`src/rtl/counter_game_master.sv`:
```
// counter_game_master: drives a 4-bit multi-mode counter through a match of
// NUM_GAMES games, tallies its WINNER/LOSER pulses and cross-checks the
// counter's GAMEOVER/WHO report against those tallies.
module counter_game_master #(
   parameter int unsigned NUM_GAMES = 4,
   parameter int unsigned MODE_HOLD = 8,
   parameter int unsigned TIMEOUT   = 1023,
   parameter logic [3:0]  LFSR_SEED = 4'b1001
) (
   input  logic       clk,
   input  logic       rst,
   input  logic       start,
   input  logic [3:0] seed_val,
   input  logic [1:0] ctrl_mode,
   input  logic       auto_mode,
   output logic       INIT,
   output logic [3:0] initial_val,
   output logic [1:0] ctrl,
   input  logic       WINNER,
   input  logic       LOSER,
   input  logic       GAMEOVER,
   input  logic [1:0] WHO,
   output logic       busy,
   output logic       done,
   output logic [3:0] win_tally,
   output logic [3:0] loss_tally,
   output logic [3:0] games_won,
   output logic [3:0] games_lost,
   output logic       proto_err,
   output logic [2:0] err_code
);

   localparam int unsigned TW = $clog2(TIMEOUT + 1);
   localparam int unsigned HW = (MODE_HOLD > 1) ? $clog2(MODE_HOLD) : 1;

   typedef enum logic [2:0] {
      S_IDLE,
      S_LOAD,
      S_PLAY,
      S_RECORD,
      S_DONE,
      S_ERROR
   } state_t;

   state_t state, state_nx;

   logic [3:0]    seed_q;
   logic [1:0]    mode_q;
   logic          auto_q;
   logic [3:0]    lfsr;
   logic [HW-1:0] hold_cnt;
   logic [TW-1:0] timer;
   logic          who_win_q;

   logic [3:0]    win_nx, loss_nx;
   logic [TW-1:0] timer_nx;
   logic          win_full, loss_full, who_ok;
   logic [2:0]    err_nx;
   logic          game_end;
   logic [3:0]    won_nx, lost_nx;
   logic          match_over;
   logic [1:0]    ctrl_play;

   // Play-cycle evaluation: pulses are counted first, then GAMEOVER/WHO are judged
   // against the updated tallies; simultaneous errors resolve to the lowest code.
   always_comb begin
      win_nx    = (WINNER && win_tally != 4'hF) ? win_tally + 4'd1 : win_tally;
      loss_nx   = (LOSER && loss_tally != 4'hF) ? loss_tally + 4'd1 : loss_tally;
      timer_nx  = timer + TW'(1);
      win_full  = (win_nx == 4'hF);
      loss_full = (loss_nx == 4'hF);
      if (win_full && loss_full)
         who_ok = (WHO == 2'b10) || (WHO == 2'b01);
      else if (win_full)
         who_ok = (WHO == 2'b10);
      else
         who_ok = (WHO == 2'b01);

      err_nx = 3'd0;
      if (WINNER && LOSER)
         err_nx = 3'd1;
      else if (GAMEOVER && !win_full && !loss_full)
         err_nx = 3'd2;
      else if (GAMEOVER && !who_ok)
         err_nx = 3'd3;
      else if (!GAMEOVER && WHO != 2'b00)
         err_nx = 3'd4;
      else if (!GAMEOVER && timer_nx == TW'(TIMEOUT))
         err_nx = 3'd5;
      game_end = GAMEOVER && (err_nx == 3'd0);

      won_nx     = who_win_q ? games_won + 4'd1 : games_won;
      lost_nx    = who_win_q ? games_lost : games_lost + 4'd1;
      match_over = ({1'b0, won_nx} + {1'b0, lost_nx}) == 5'(NUM_GAMES);
      ctrl_play  = auto_q ? lfsr[1:0] : mode_q;
   end

   // State register
   always_ff @(posedge clk) begin
      if (rst)
         state <= S_IDLE;
      else
         state <= state_nx;
   end

   // Next-state logic
   always_comb begin
      state_nx = state;
      unique case (state)
         S_IDLE, S_DONE: if (start) state_nx = S_LOAD;
         S_LOAD:         state_nx = S_PLAY;
         S_PLAY: begin
            if (err_nx != 3'd0)
               state_nx = S_ERROR;
            else if (game_end)
               state_nx = S_RECORD;
         end
         S_RECORD:       state_nx = match_over ? S_DONE : S_PLAY;
         S_ERROR:        state_nx = S_ERROR;
         default:        state_nx = S_IDLE;
      endcase
   end

   // Outputs decoded from state; ctrl is only driven while the counter is in use
   always_comb begin
      INIT        = (state == S_LOAD);
      initial_val = (state == S_LOAD) ? seed_q : 4'd0;
      busy        = (state == S_LOAD) || (state == S_PLAY) || (state == S_RECORD);
      ctrl        = busy ? ctrl_play : 2'b00;
      done        = (state == S_DONE);
      proto_err   = (state == S_ERROR);
   end

   // Match datapath: captures, tallies, timer, game counts, first error, LFSR
   always_ff @(posedge clk) begin
      if (rst) begin
         seed_q     <= '0;
         mode_q     <= '0;
         auto_q     <= 1'b0;
         lfsr       <= LFSR_SEED;
         hold_cnt   <= '0;
         timer      <= '0;
         who_win_q  <= 1'b0;
         win_tally  <= '0;
         loss_tally <= '0;
         games_won  <= '0;
         games_lost <= '0;
         err_code   <= '0;
      end else begin
         unique case (state)
            S_IDLE, S_DONE: begin
               if (start) begin
                  seed_q     <= seed_val;
                  mode_q     <= ctrl_mode;
                  auto_q     <= auto_mode;
                  timer      <= '0;
                  win_tally  <= '0;
                  loss_tally <= '0;
                  games_won  <= '0;
                  games_lost <= '0;
                  err_code   <= '0;
               end
            end
            S_LOAD: begin
               hold_cnt <= '0;
               timer    <= '0;
            end
            S_PLAY: begin
               win_tally  <= win_nx;
               loss_tally <= loss_nx;
               timer      <= timer_nx;
               who_win_q  <= (WHO == 2'b10);
               if (err_nx != 3'd0)
                  err_code <= err_nx;
               if (hold_cnt == HW'(MODE_HOLD - 1)) begin
                  hold_cnt <= '0;
                  lfsr     <= {lfsr[2:0], lfsr[3] ^ lfsr[2]};
               end else begin
                  hold_cnt <= hold_cnt + HW'(1);
               end
            end
            S_RECORD: begin
               games_won  <= won_nx;
               games_lost <= lost_nx;
               win_tally  <= '0;
               loss_tally <= '0;
               timer      <= '0;
            end
            default: ;
         endcase
      end
   end

endmodule

```
`config.mk`:
```
export PLATFORM = ihp-sg13g2
export DESIGN_NAME = counter_game_master
export DESIGN_NICKNAME = d
export VERILOG_FILES = /design/src/rtl/counter_game_master.sv
export SDC_FILE = /design/constraint.sdc
export NUM_CORES = 1
export LEC_CHECK = 0
export BUFFER_PORTS_ARGS = -buffer_cell sg13g2_buf_2
export CAP_MARGIN = 15
export CORE_AREA = 22 22 162 96
export DETAILED_ROUTE_END_ITERATION = 12
export DIE_AREA = 0 0 184 118
export GPL_TIMING_DRIVEN = 0
export HOLD_SLACK_MARGIN = 0.02
export PLACE_DENSITY = 0.8
export SLEW_MARGIN = 40
export SYNTH_ARGS = -nofsm -noshare
export SYNTH_HDL_FRONTEND = slang
export SYNTH_SLANG_ARGS = --single-unit
```
`constraint.sdc`:
```
create_clock -name clk -period 1.6 [get_ports clk]
set_input_delay 0.32 -clock clk [delete_from_list [all_inputs] [get_ports clk]]
set_output_delay 0.32 -clock clk [all_outputs]
set_load 0.005 [all_outputs]
```
==> out/qor.txt, run 1 <==
Status - complete, no violations
Reg power frac - 0.627
Hold Crit Class - flop to flop
Vias/cell - 5.892
Unrepaired setup endpoints after global routing - no
Worst path slowest cell - buf_1
Post-layout util - 0.5844
CP Buf/Inv Count - 4
GR Metal2 Demand/Resource - 0.1481
H-tree depth - 3
Post-synthesis mux area share - 0.007539
Root Buffer - buf_8
Metal3 Track Usage GR - 0.1216
Pleak - 282.1 nW
Simple-gate share of the synthesized area - 0.2925
Remaining DRCs - 0
XOR/XNOR Fraction of Synth Area - 0.02111
Worst-margin pin slew - 0.2958 ns
Final Cycle Share - 0.9536
Switching share of power - 0.1831
FF+latch count, synth - 47
Nets - 453
Core Box Area - 10,030 um^2
Commonest non-fill, non-tap cells in the layout - buf_2 (47), dfrbpq_1 (47), tiehi (47), a21oi_1 (44), nor2_1 (35)
GP Congestion - 0.5298
CP startpoint kind - flop
Crit-path max cell delay - 0.23 ns
Peak supply drop - 5171 uV
Initial Utilization - 0.4798
Worst Setup End Kind - flop
Fmax - 0.6554 GHz
Max-fanout violation count - 0
Ant. Diodes - 0
Row count - 19
Largest net degree at the start of global routing - 9
Share of layout cells above drive strength 1 - 0.1533
CP max FO - 8
Final setup margin - 0.07418 ns
Post-synthesis sequential area ratio - 0.4783
Switching power - 0.4781 mW
Final instance area - 5862 um^2
Die height - 118 um
Final Skew - 0.003791 ns
R2r startpoint - state[1]
Worst r2r path cells - 8
Vias in the first global route - 2,651
Placed Instances - 425
Clk network pwr share - 0.270
Filler cells - 561
Overall Power - 2.611 mW
Synth Instances - 325
Inserted Clock Buffers - 9
Die ar. - 21,710 um^2
Iter 0 DRT Violations - 192
Slew margin rel. - 0.8820
Metal4 usage - 0.0006283
Initial antenna violation count - 0
Clock Path Buffers - 2
First-pass GRT wire length - 16,550 um
WS Path Type - flop to flop
Combinational power share - 0.103
Finished Layout Cells - 437
Setup TNS - 0 ns
Arrival time of the worst setup path - 1.55 ns
Synth warnings - 1
Crit-path cells - buf_2 -> buf_1 -> nand2b_1 -> nor2_2 -> buf_1 -> buf_1 -> a21oi_1 -> nor3_1
I/O pins - 44
Compound-Gate Fraction of Synth Area - 0.1583
Global route hottest layer - Metal2
Endpoints failing setup - 0
Skew-Pair Late Insertion Delay - 0.17 ns
Pwr/cell area - 445.4 nW/um^2
Clk sinks - 47
Slew Viols, Final - 0
Placement Setup Slack - 0.04952 ns
Main combinational cell family by area after synthesis - simple AND/OR/NAND/NOR gates
TritonCTS clock tree - done
Worst hold margin - 0.2892 ns
TritonRoute pass-1 iters - 4
Die Width - 184 um
DR WL/cell - 23.97 um
Cell variety after synth - 32
GRT Total Usage - 0.06689
CP startpoint - state[1]
R2r endpoint - loss_tally[1]
Critical Path RT - 1.62 ns
Synth Cell Area - 4814 um^2
I/O Buffers - 42
Post-CTS Hold Fix Bufs - 0
Avg Cell Area, Syn - 14.81 um^2
Max-cap check violation count - 0
P&R area growth vs syn - 21.79%
Final Hold Vio Count - 0
Internal - 2.133 mW
R2R setup slack - 0.07 ns
Clock transition at path regs - 0.03 ns
Post-Route WL - 10,480 um
Worst Setup EP - loss_tally[1]
WP depth - 8
Grt ovf - 0
Tap Count - 0
Minimum clock period - 1.526 ns
Detailed Place HPWL - 8152 um
Vias - 2,575
Worst path most repeated cell - buf_1
Largest delay share family, worst path - buffers and inverters
Post-route ant nets - 0
Dpl cell area - 5616 um^2
==> flip-flops by register name (all words and copies together), names as in the netlist <==
signal and cells:
hold_cnt 3, timer 10, lfsr 4, who_win_q 1, seed_q 4, mode_q 2, games_lost 4, games_won 4
state 3, auto_q 1, win_tally 4, loss_tally 4, err_code 3
==> layout make-up <==
cell class	instances	area, um^2	area share
flip-flops and latches	47	2302	0.3928
plain buffers	13	107.1	0.01826
clock inverters	1	5.443	0.0009285
tie cells	47	341.1	0.05819
clock buffers	9	212.3	0.03621
multi-input cells	248	2319	0.3955
inverters	16	88.91	0.01517
repair buffers	56	486.3	0.08295
==> metal layers <==
metal | share of wire | up-vias | routed length (um)
Metal3 | 0.51 | 83 | 5356
Metal2 | 0.45 | 1154 | 4696
Metal5 | 0 | - | 0
Metal4 | 0.040 | 0 | 424
Metal1 | - | 1338 | -
==> power groups by stage <==
stage	sequential (mW)	combinational, mW	clock, mW
2_1_floorplan	1.65	0.161	0
3_3_place_gp	1.65	0.238	0
3_5_place_dp	1.65	0.257	0
4_1_cts	1.64	0.259	0.718
5_1_grt	1.64	0.298	0.757
6_report	1.64	0.269	0.704
==> Yosys cell counts (all sizes together) <==
| cell type | instances | area (um^2) |
|---|---|---|
| dfrbpq | 47 | 2302 |
| a21oi | 44 | 399.2 |
| nor2 | 39 | 293.9 |
| nand2 | 33 | 243.1 |
| o21ai | 26 | 235.9 |
| and2 | 18 | 163.3 |
| inv | 16 | 88.91 |
| buf | 13 | 107.0 |
| nand2b | 12 | 108.9 |
| nand3 | 12 | 108.9 |
| nand4 | 10 | 108.9 |
| nor3 | 10 | 97.98 |
| nor2b | 7 | 67.13 |
| nor4 | 6 | 65.32 |
| xnor2 | 6 | 87.09 |
| a221oi | 5 | 72.58 |
| a22oi | 5 | 54.24 |
| nand3b | 5 | 63.50 |
| and3 | 4 | 50.80 |
| mux2 | 2 | 36.29 |
| or2 | 1 | 9.072 |
| or3 | 1 | 12.70 |
| or4 | 1 | 14.52 |
| tiehi | 1 | 7.258 |
| xor2 | 1 | 14.52 |
==> repair_timing <==
action                     4_1_cts  5_1_grt
hold endpoints to repair         0        0
resized for setup                1        4
setup endpoints to repair        5        8
setup buffers                    1        1
==> logic make-up after synthesis <==
kind of cell              Yosys count
AOI/OAI and AO/OA                  80
xor gates and xnor gates            7
buffers and inverters              29
DFF                                47
muxes                               2
other                               1
and+or+nand+nor                   159
==> worst min-delay path by stage <==
stage	to	start	cells past startpoint	slack, ns
after global routing	seed_q[0]	seed_val[0]	3	0.31
after global placement	hold_cnt[2]	hold_cnt[2]	1	0.28
after detailed placement	hold_cnt[2]	hold_cnt[2]	1	0.28
after CTS	hold_cnt[2]	hold_cnt[2]	1	0.29
after floorplan	hold_cnt[2]	hold_cnt[2]	1	0.26
final	hold_cnt[2]	hold_cnt[2]	1	0.29
Note: power is estimated with default switching activity, not from simulation.
==> run 2: changes to the inputs <==
PLACE_DENSITY = 0.77   (was 0.8)
==> run 2 against run 1 <==
Compared with the run above: die area stayed put; register-to-register slack better by 0.05 ns; first-iteration DRC count down 40%; maximum frequency is 3.4% higher; via count is 1.6% lower; final cell count is the same; critical path type unchanged; global-route usage down 0.25 points; sequential share of layout area is the same; core utilization did not move; combinational power shrank 1%; final area is the same.
==> out/qor.txt, run 2 (synthesized netlist as in run 1, its figures left out) <==
Dpl cell area - 5616 um^2 (unchanged)
Max reg flops - 10 (unchanged)
Peak supply drop - 4193 uV (was 5171 uV)
Hold Crit Class - flop to flop (unchanged)
Post-layout util - 0.5844 (unchanged)
Minimum clock period - 1.476 ns (was 1.526 ns)
Remaining DRCs - 0 (unchanged)
P&R area growth vs syn - 21.79% (unchanged)
Pleak - 281.2 nW (was 282.1 nW)
Post-CTS Hold Fix Bufs - 0 (unchanged)
Post-Route WL - 10,110 um (was 10,480 um)
Clock transition at path regs - 0.03 ns (about the same)
Initial antenna violation count - 0 (unchanged)
Worst-margin pin slew - 0.2911 ns (was 0.2958 ns)
R2R setup slack - 0.12 ns (was 0.07 ns)
Fmax - 0.6776 GHz (was 0.6554 GHz)
Row count - 19 (unchanged)
CP max FO - 8 (unchanged)
Post-route ant nets - 0 (unchanged)
Tap Count - 0 (unchanged)
Iter 0 DRT Violations - 115 (was 192)
Initial Utilization - 0.4798 (unchanged)
Finished Layout Cells - 437 (unchanged)
Worst hold margin - 0.2878 ns (was 0.2892 ns)
Unrepaired setup endpoints after global routing - no (unchanged)
Clk sinks - 47 (unchanged)
Die ar. - 21,710 um^2 (unchanged)
Vias/cell - 5.801 (was 5.892)
Die height - 118 um (unchanged)
Final Cycle Share - 0.9224 (was 0.9536)
Inserted Clock Buffers - 9 (unchanged)
I/O pins - 44 (unchanged)
TritonCTS clock tree - done (unchanged)
Final Skew - 0.003966 ns (was 0.003791 ns)
Nets - 453 (unchanged)
Slew margin rel. - 0.8839 (was 0.8820)
Max-fanout violation count - 0 (unchanged)
GRT Total Usage - 0.06439 (was 0.06689)
Largest register by flop count - timer (unchanged)
DR WL/cell - 23.13 um (was 23.97 um)
Worst Setup End Kind - flop (unchanged)
Filler cells - 575 (was 561)
Endpoints failing setup - 0 (unchanged)
Final setup margin - 0.1242 ns (was 0.07418 ns)
Die Width - 184 um (unchanged)
Ant. Diodes - 0 (unchanged)
WS Path Type - flop to flop (unchanged)
Largest net degree at the start of global routing - 9 (unchanged)
Final Hold Vio Count - 0 (unchanged)
Overall Power - 2.610 mW (was 2.611 mW)
Root Buffer - buf_8 (unchanged)
H-tree depth - 3 (unchanged)
Share of layout cells above drive strength 1 - 0.1533 (unchanged)
Skew-Pair Late Insertion Delay - 0.17 ns (about the same)
Clock Path Buffers - 2 (unchanged)
Status - complete, no violations (unchanged)
Core Box Area - 10,030 um^2 (unchanged)
Setup TNS - 0 ns (unchanged)
Grt ovf - 0 (unchanged)
First-pass GRT wire length - 16,090 um (was 16,550 um)
Pwr/cell area - 445.2 nW/um^2 (was 445.4 nW/um^2)
GP Congestion - 0.5205 (was 0.5298)
Max-cap check violation count - 0 (unchanged)
Final instance area - 5862 um^2 (unchanged)
Arrival time of the worst setup path - 1.50 ns (was 1.55 ns)
Commonest non-fill, non-tap cells in the layout - buf_2 (47), dfrbpq_1 (47), tiehi (47), a21oi_1 (44), nor2_1 (35) (unchanged)
CP startpoint kind - flop (unchanged)
Placement Setup Slack - 0.08023 ns (was 0.04952 ns)
I/O Buffers - 42 (unchanged)
Detailed Place HPWL - 8020 um (was 8152 um)
Slew Viols, Final - 0 (unchanged)
Placed Instances - 425 (unchanged)
TritonRoute pass-1 iters - 4 (unchanged)
Vias in the first global route - 2,628 (was 2,651)
Critical Path RT - 1.63 ns (was 1.62 ns)
Vias - 2,535 (was 2,575)
## run 2: what timing repair did
item / CTS / global route
setup endpoints to repair: 5 / 10
setup buffers: 2 / 0
resized for setup: 1 / 4
## run 2: path summary, 6_finish.rpt
check,endpoint,startpoint,depth (start not counted)
worst max-delay path,loss_tally[2],state[1],8
worst min-delay path,hold_cnt[2],hold_cnt[2],1
worst max register to register,loss_tally[2],state[1],8
worst min register to register,hold_cnt[2],hold_cnt[2],1
## run 2: area by class of cell
cell class                      count  area (um^2)  share of cell area
Multi-Input combinational cell    248         2319              0.3955
Sequential cell                    47         2302              0.3928
Timing Repair Buffer               56        486.3             0.08295
Tie cell                           47        341.1             0.05819
Clock buffer                        9        212.3             0.03621
Buffer                             13        107.1             0.01826
Inverter                           16        88.91             0.01517
Clock inverter                      1        5.443           0.0009285
## run 2: report_power, final
| group | total [mW] | switching, mW | internal, mW |
|---|---|---|---|
| Combinational | 0.265 | 0.169 | 0.0951 |
| Clock | 0.707 | 0.292 | 0.415 |
| Sequential | 1.64 | 0.0157 | 1.62 |
| Total | 2.61 | 0.477 | 2.13 |
## run 2: critical path, stage by stage, from the launching register on
cell	delay, ns
dfrbpq_1	0.21
buf_2	0.10
buf_1	0.15
nand2b_1	0.11
nor2_2	0.14
buf_2	0.13
buf_1	0.19
nand3_1	0.12
a221oi_1	0.17
## run 2: metal layers
metal	wire length [um]	GRT usage	vias to the layer above
Metal5	35	0	-
Metal3	5097	0.1179	67
Metal1	-	-	1346
Metal4	240	0.0004188	6
Metal2	4733	0.1416	1116
==> run 3: changes to the inputs <==
--- a/constraint.sdc
+++ b/constraint.sdc
@@ -3,2 +3,2 @@
 set_output_delay 0.32 -clock clk [all_outputs]
-set_load 0.005 [all_outputs]
+set_load 0.02 [all_outputs]
==> run 3 against run 2 <==
Compared with the run above: critical endpoint is now initial_val[2]; largest power group unchanged; largest cell class unchanged; global-route usage unchanged; final cell count unchanged; clock power about the same.
==> out/qor.txt, run 3 (synthesized netlist as in run 1, its figures left out) <==
R2r startpoint - state[1] (unchanged)
Post-layout util - 0.5842 (was 0.5844)
DR WL/cell - 23.19 um (was 23.13 um)
Endpoints failing setup - 0 (unchanged)
Final Skew - 0.003863 ns (was 0.003966 ns)
Core Box Area - 10,030 um^2 (unchanged)
Tap Count - 0 (unchanged)
Slew Viols, Final - 0 (unchanged)
Root Buffer - buf_8 (unchanged)
Largest net degree at the start of global routing - 9 (unchanged)
Post-route ant nets - 0 (unchanged)
WS Path Type - flop to output port (was flop to flop)
Final Cycle Share - 0.9265 (was 0.9224)
Setup TNS - 0 ns (unchanged)
Placement Setup Slack - 0.05680 ns (was 0.08023 ns)
Minimum clock period - 1.482 ns (was 1.476 ns)
P&R area growth vs syn - 21.75% (was 21.79%)
Global route hottest layer - Metal2 (unchanged)
CP max FO - 8 (unchanged)
GRT Total Usage - 0.06439 (unchanged)
Peak supply drop - 4206 uV (was 4193 uV)
H-tree depth - 3 (unchanged)
Skew-Pair Late Insertion Delay - 0.17 ns (about the same)
Metal2 WL - 4753 um (was 4733 um)
I/O pins - 44 (unchanged)
Pleak - 281.2 nW (about the same)
Die height - 118 um (unchanged)
Unrepaired setup endpoints after global routing - no (unchanged)
Metal3 Track Usage GR - 0.1179 (unchanged)
Slew margin rel. - 0.8829 (was 0.8839)
CP startpoint - state[0] (was state[1])
CP Buf/Inv Count - 3 (was 4)
Clk sinks - 47 (unchanged)
Clock Path Buffers - 2 (unchanged)
Critical Path RT - 1.28 ns (was 1.63 ns)
Max-fanout violation count - 0 (unchanged)
Commonest non-fill, non-tap cells in the layout - dfrbpq_1 (47), tiehi (47), buf_2 (46), a21oi_1 (44), nor2_1 (35) (was buf_2 (47), dfrbpq_1 (47), tiehi (47), a21oi_1 (44), nor2_1 (35))
Iter 0 DRT Violations - 99 (was 115)
Fmax - 0.6746 GHz (was 0.6776 GHz)
Largest register by flop count - timer (unchanged)
GR Metal2 Demand/Resource - 0.1416 (unchanged)
Crit-path max cell delay - 0.20 ns (was 0.21 ns)
Worst Setup End Kind - output port (was flop)
GP Congestion - 0.5205 (unchanged)
Detailed Place HPWL - 8020 um (unchanged)
Hold Path Origin - hold_cnt[2] (unchanged)
Initial antenna violation count - 0 (unchanged)
Worst path slowest cell - nor2b_2 (was dfrbpq_1)
Clock transition at path regs - 0.03 ns (about the same)
Die ar. - 21,710 um^2 (unchanged)
Row count - 19 (unchanged)
Post-CTS Hold Fix Bufs - 0 (unchanged)
Worst-margin pin slew - 0.2936 ns (was 0.2911 ns)
CP startpoint kind - flop (unchanged)
Crit-path cells - buf_4 -> buf_2 -> nor2b_2 -> nor2b_2 -> and2_1 -> buf_2 (was buf_2 -> buf_1 -> nand2b_1 -> nor2_2 -> buf_2 -> buf_1 -> nand3_1 -> a221oi_1)
Inserted Clock Buffers - 9 (unchanged)
Post-Route WL - 10,130 um (was 10,110 um)
I/O Buffers - 42 (unchanged)
Vias in the first global route - 2,628 (unchanged)
Ant. Diodes - 0 (unchanged)
Max-cap check violation count - 0 (unchanged)
Hold Crit Class - flop to flop (unchanged)
Nets - 453 (unchanged)
Remaining DRCs - 0 (unchanged)
Filler cells - 576 (was 575)
Largest delay share family, worst path - simple AND/OR/NAND/NOR gates (was buffers and inverters)
Final setup margin - 0.1175 ns (was 0.1242 ns)
Status - complete, no violations (unchanged)
Final Hold Vio Count - 0 (unchanged)
Arrival time of the worst setup path - 1.16 ns (was 1.50 ns)
Worst hold margin - 0.2878 ns (about the same)
Vias/cell - 5.792 (was 5.801)
First-pass GRT wire length - 16,090 um (unchanged)
TritonRoute pass-1 iters - 4 (unchanged)
Share of layout cells above drive strength 1 - 0.1510 (was 0.1533)
Max reg flops - 10 (unchanged)
TritonCTS clock tree - done (unchanged)
Metal4 usage - 0.0004188 (unchanged)
Metal4 WL post-DR - 241 um (was 240 um)
Grt ovf - 0 (unchanged)
Die Width - 184 um (unchanged)
Vias - 2,531 (was 2,535)
Initial Utilization - 0.4798 (unchanged)
Pwr/cell area - 447.3 nW/um^2 (was 445.2 nW/um^2)
WL Metal3 - 5101 um (was 5097 um)
[run 3: per-layer routing]
| layer | vias up | part of all wire |
|---|---|---|
| Metal2 | 1117 | 0.47 |
| Metal5 | - | 0.0035 |
| Metal1 | 1345 | - |
| Metal3 | 63 | 0.50 |
| Metal4 | 6 | 0.024 |
[run 3: power breakdown]
group          total [mW]  internal, mW  switching [mW]
clock network       0.707         0.415           0.291
registers            1.64          1.62          0.0155
logic               0.277        0.0950           0.182
[run 3: path summary, 6_finish.rpt]
kind,endpoint,slack (ns),depth (start not counted)
max,initial_val[2],0.12,6
min,hold_cnt[2],0.29,1
max reg2reg,loss_tally[2],0.12,8
min reg2reg,hold_cnt[2],0.29,1
[run 3: metrics by stage]
step | area (um^2) | total power [mW] | instances
floorplan | 5147 | 1.821 | 371
global placement | 5528 | 1.902 | 413
detailed placement | 5616 | 1.919 | 425
CTS | 5855 | 2.634 | 437
global route | 5861 | 2.710 | 437
finish | 5861 | 2.622 | 437
[run 3: final cells by class]
cell class	count	area [um^2]	area share
timing repair buffer	56	484.4	0.08266
inverter	16	88.91	0.01517
clock buffer	9	212.3	0.03622
clock inverter	1	5.443	0.0009288
sequential	47	2302	0.3929
buffer	13	107.1	0.01827
multi-input combinational	248	2319	0.3957
tie	47	341.1	0.05820
[run 3: repair_timing]
| action | 4_1_cts | 5_1_grt |
|---|---|---|
| gates resized for setup | 2 | 2 |
| endpoints found under the setup margin | 5 | 10 |
| setup buffers | 2 | 0 |
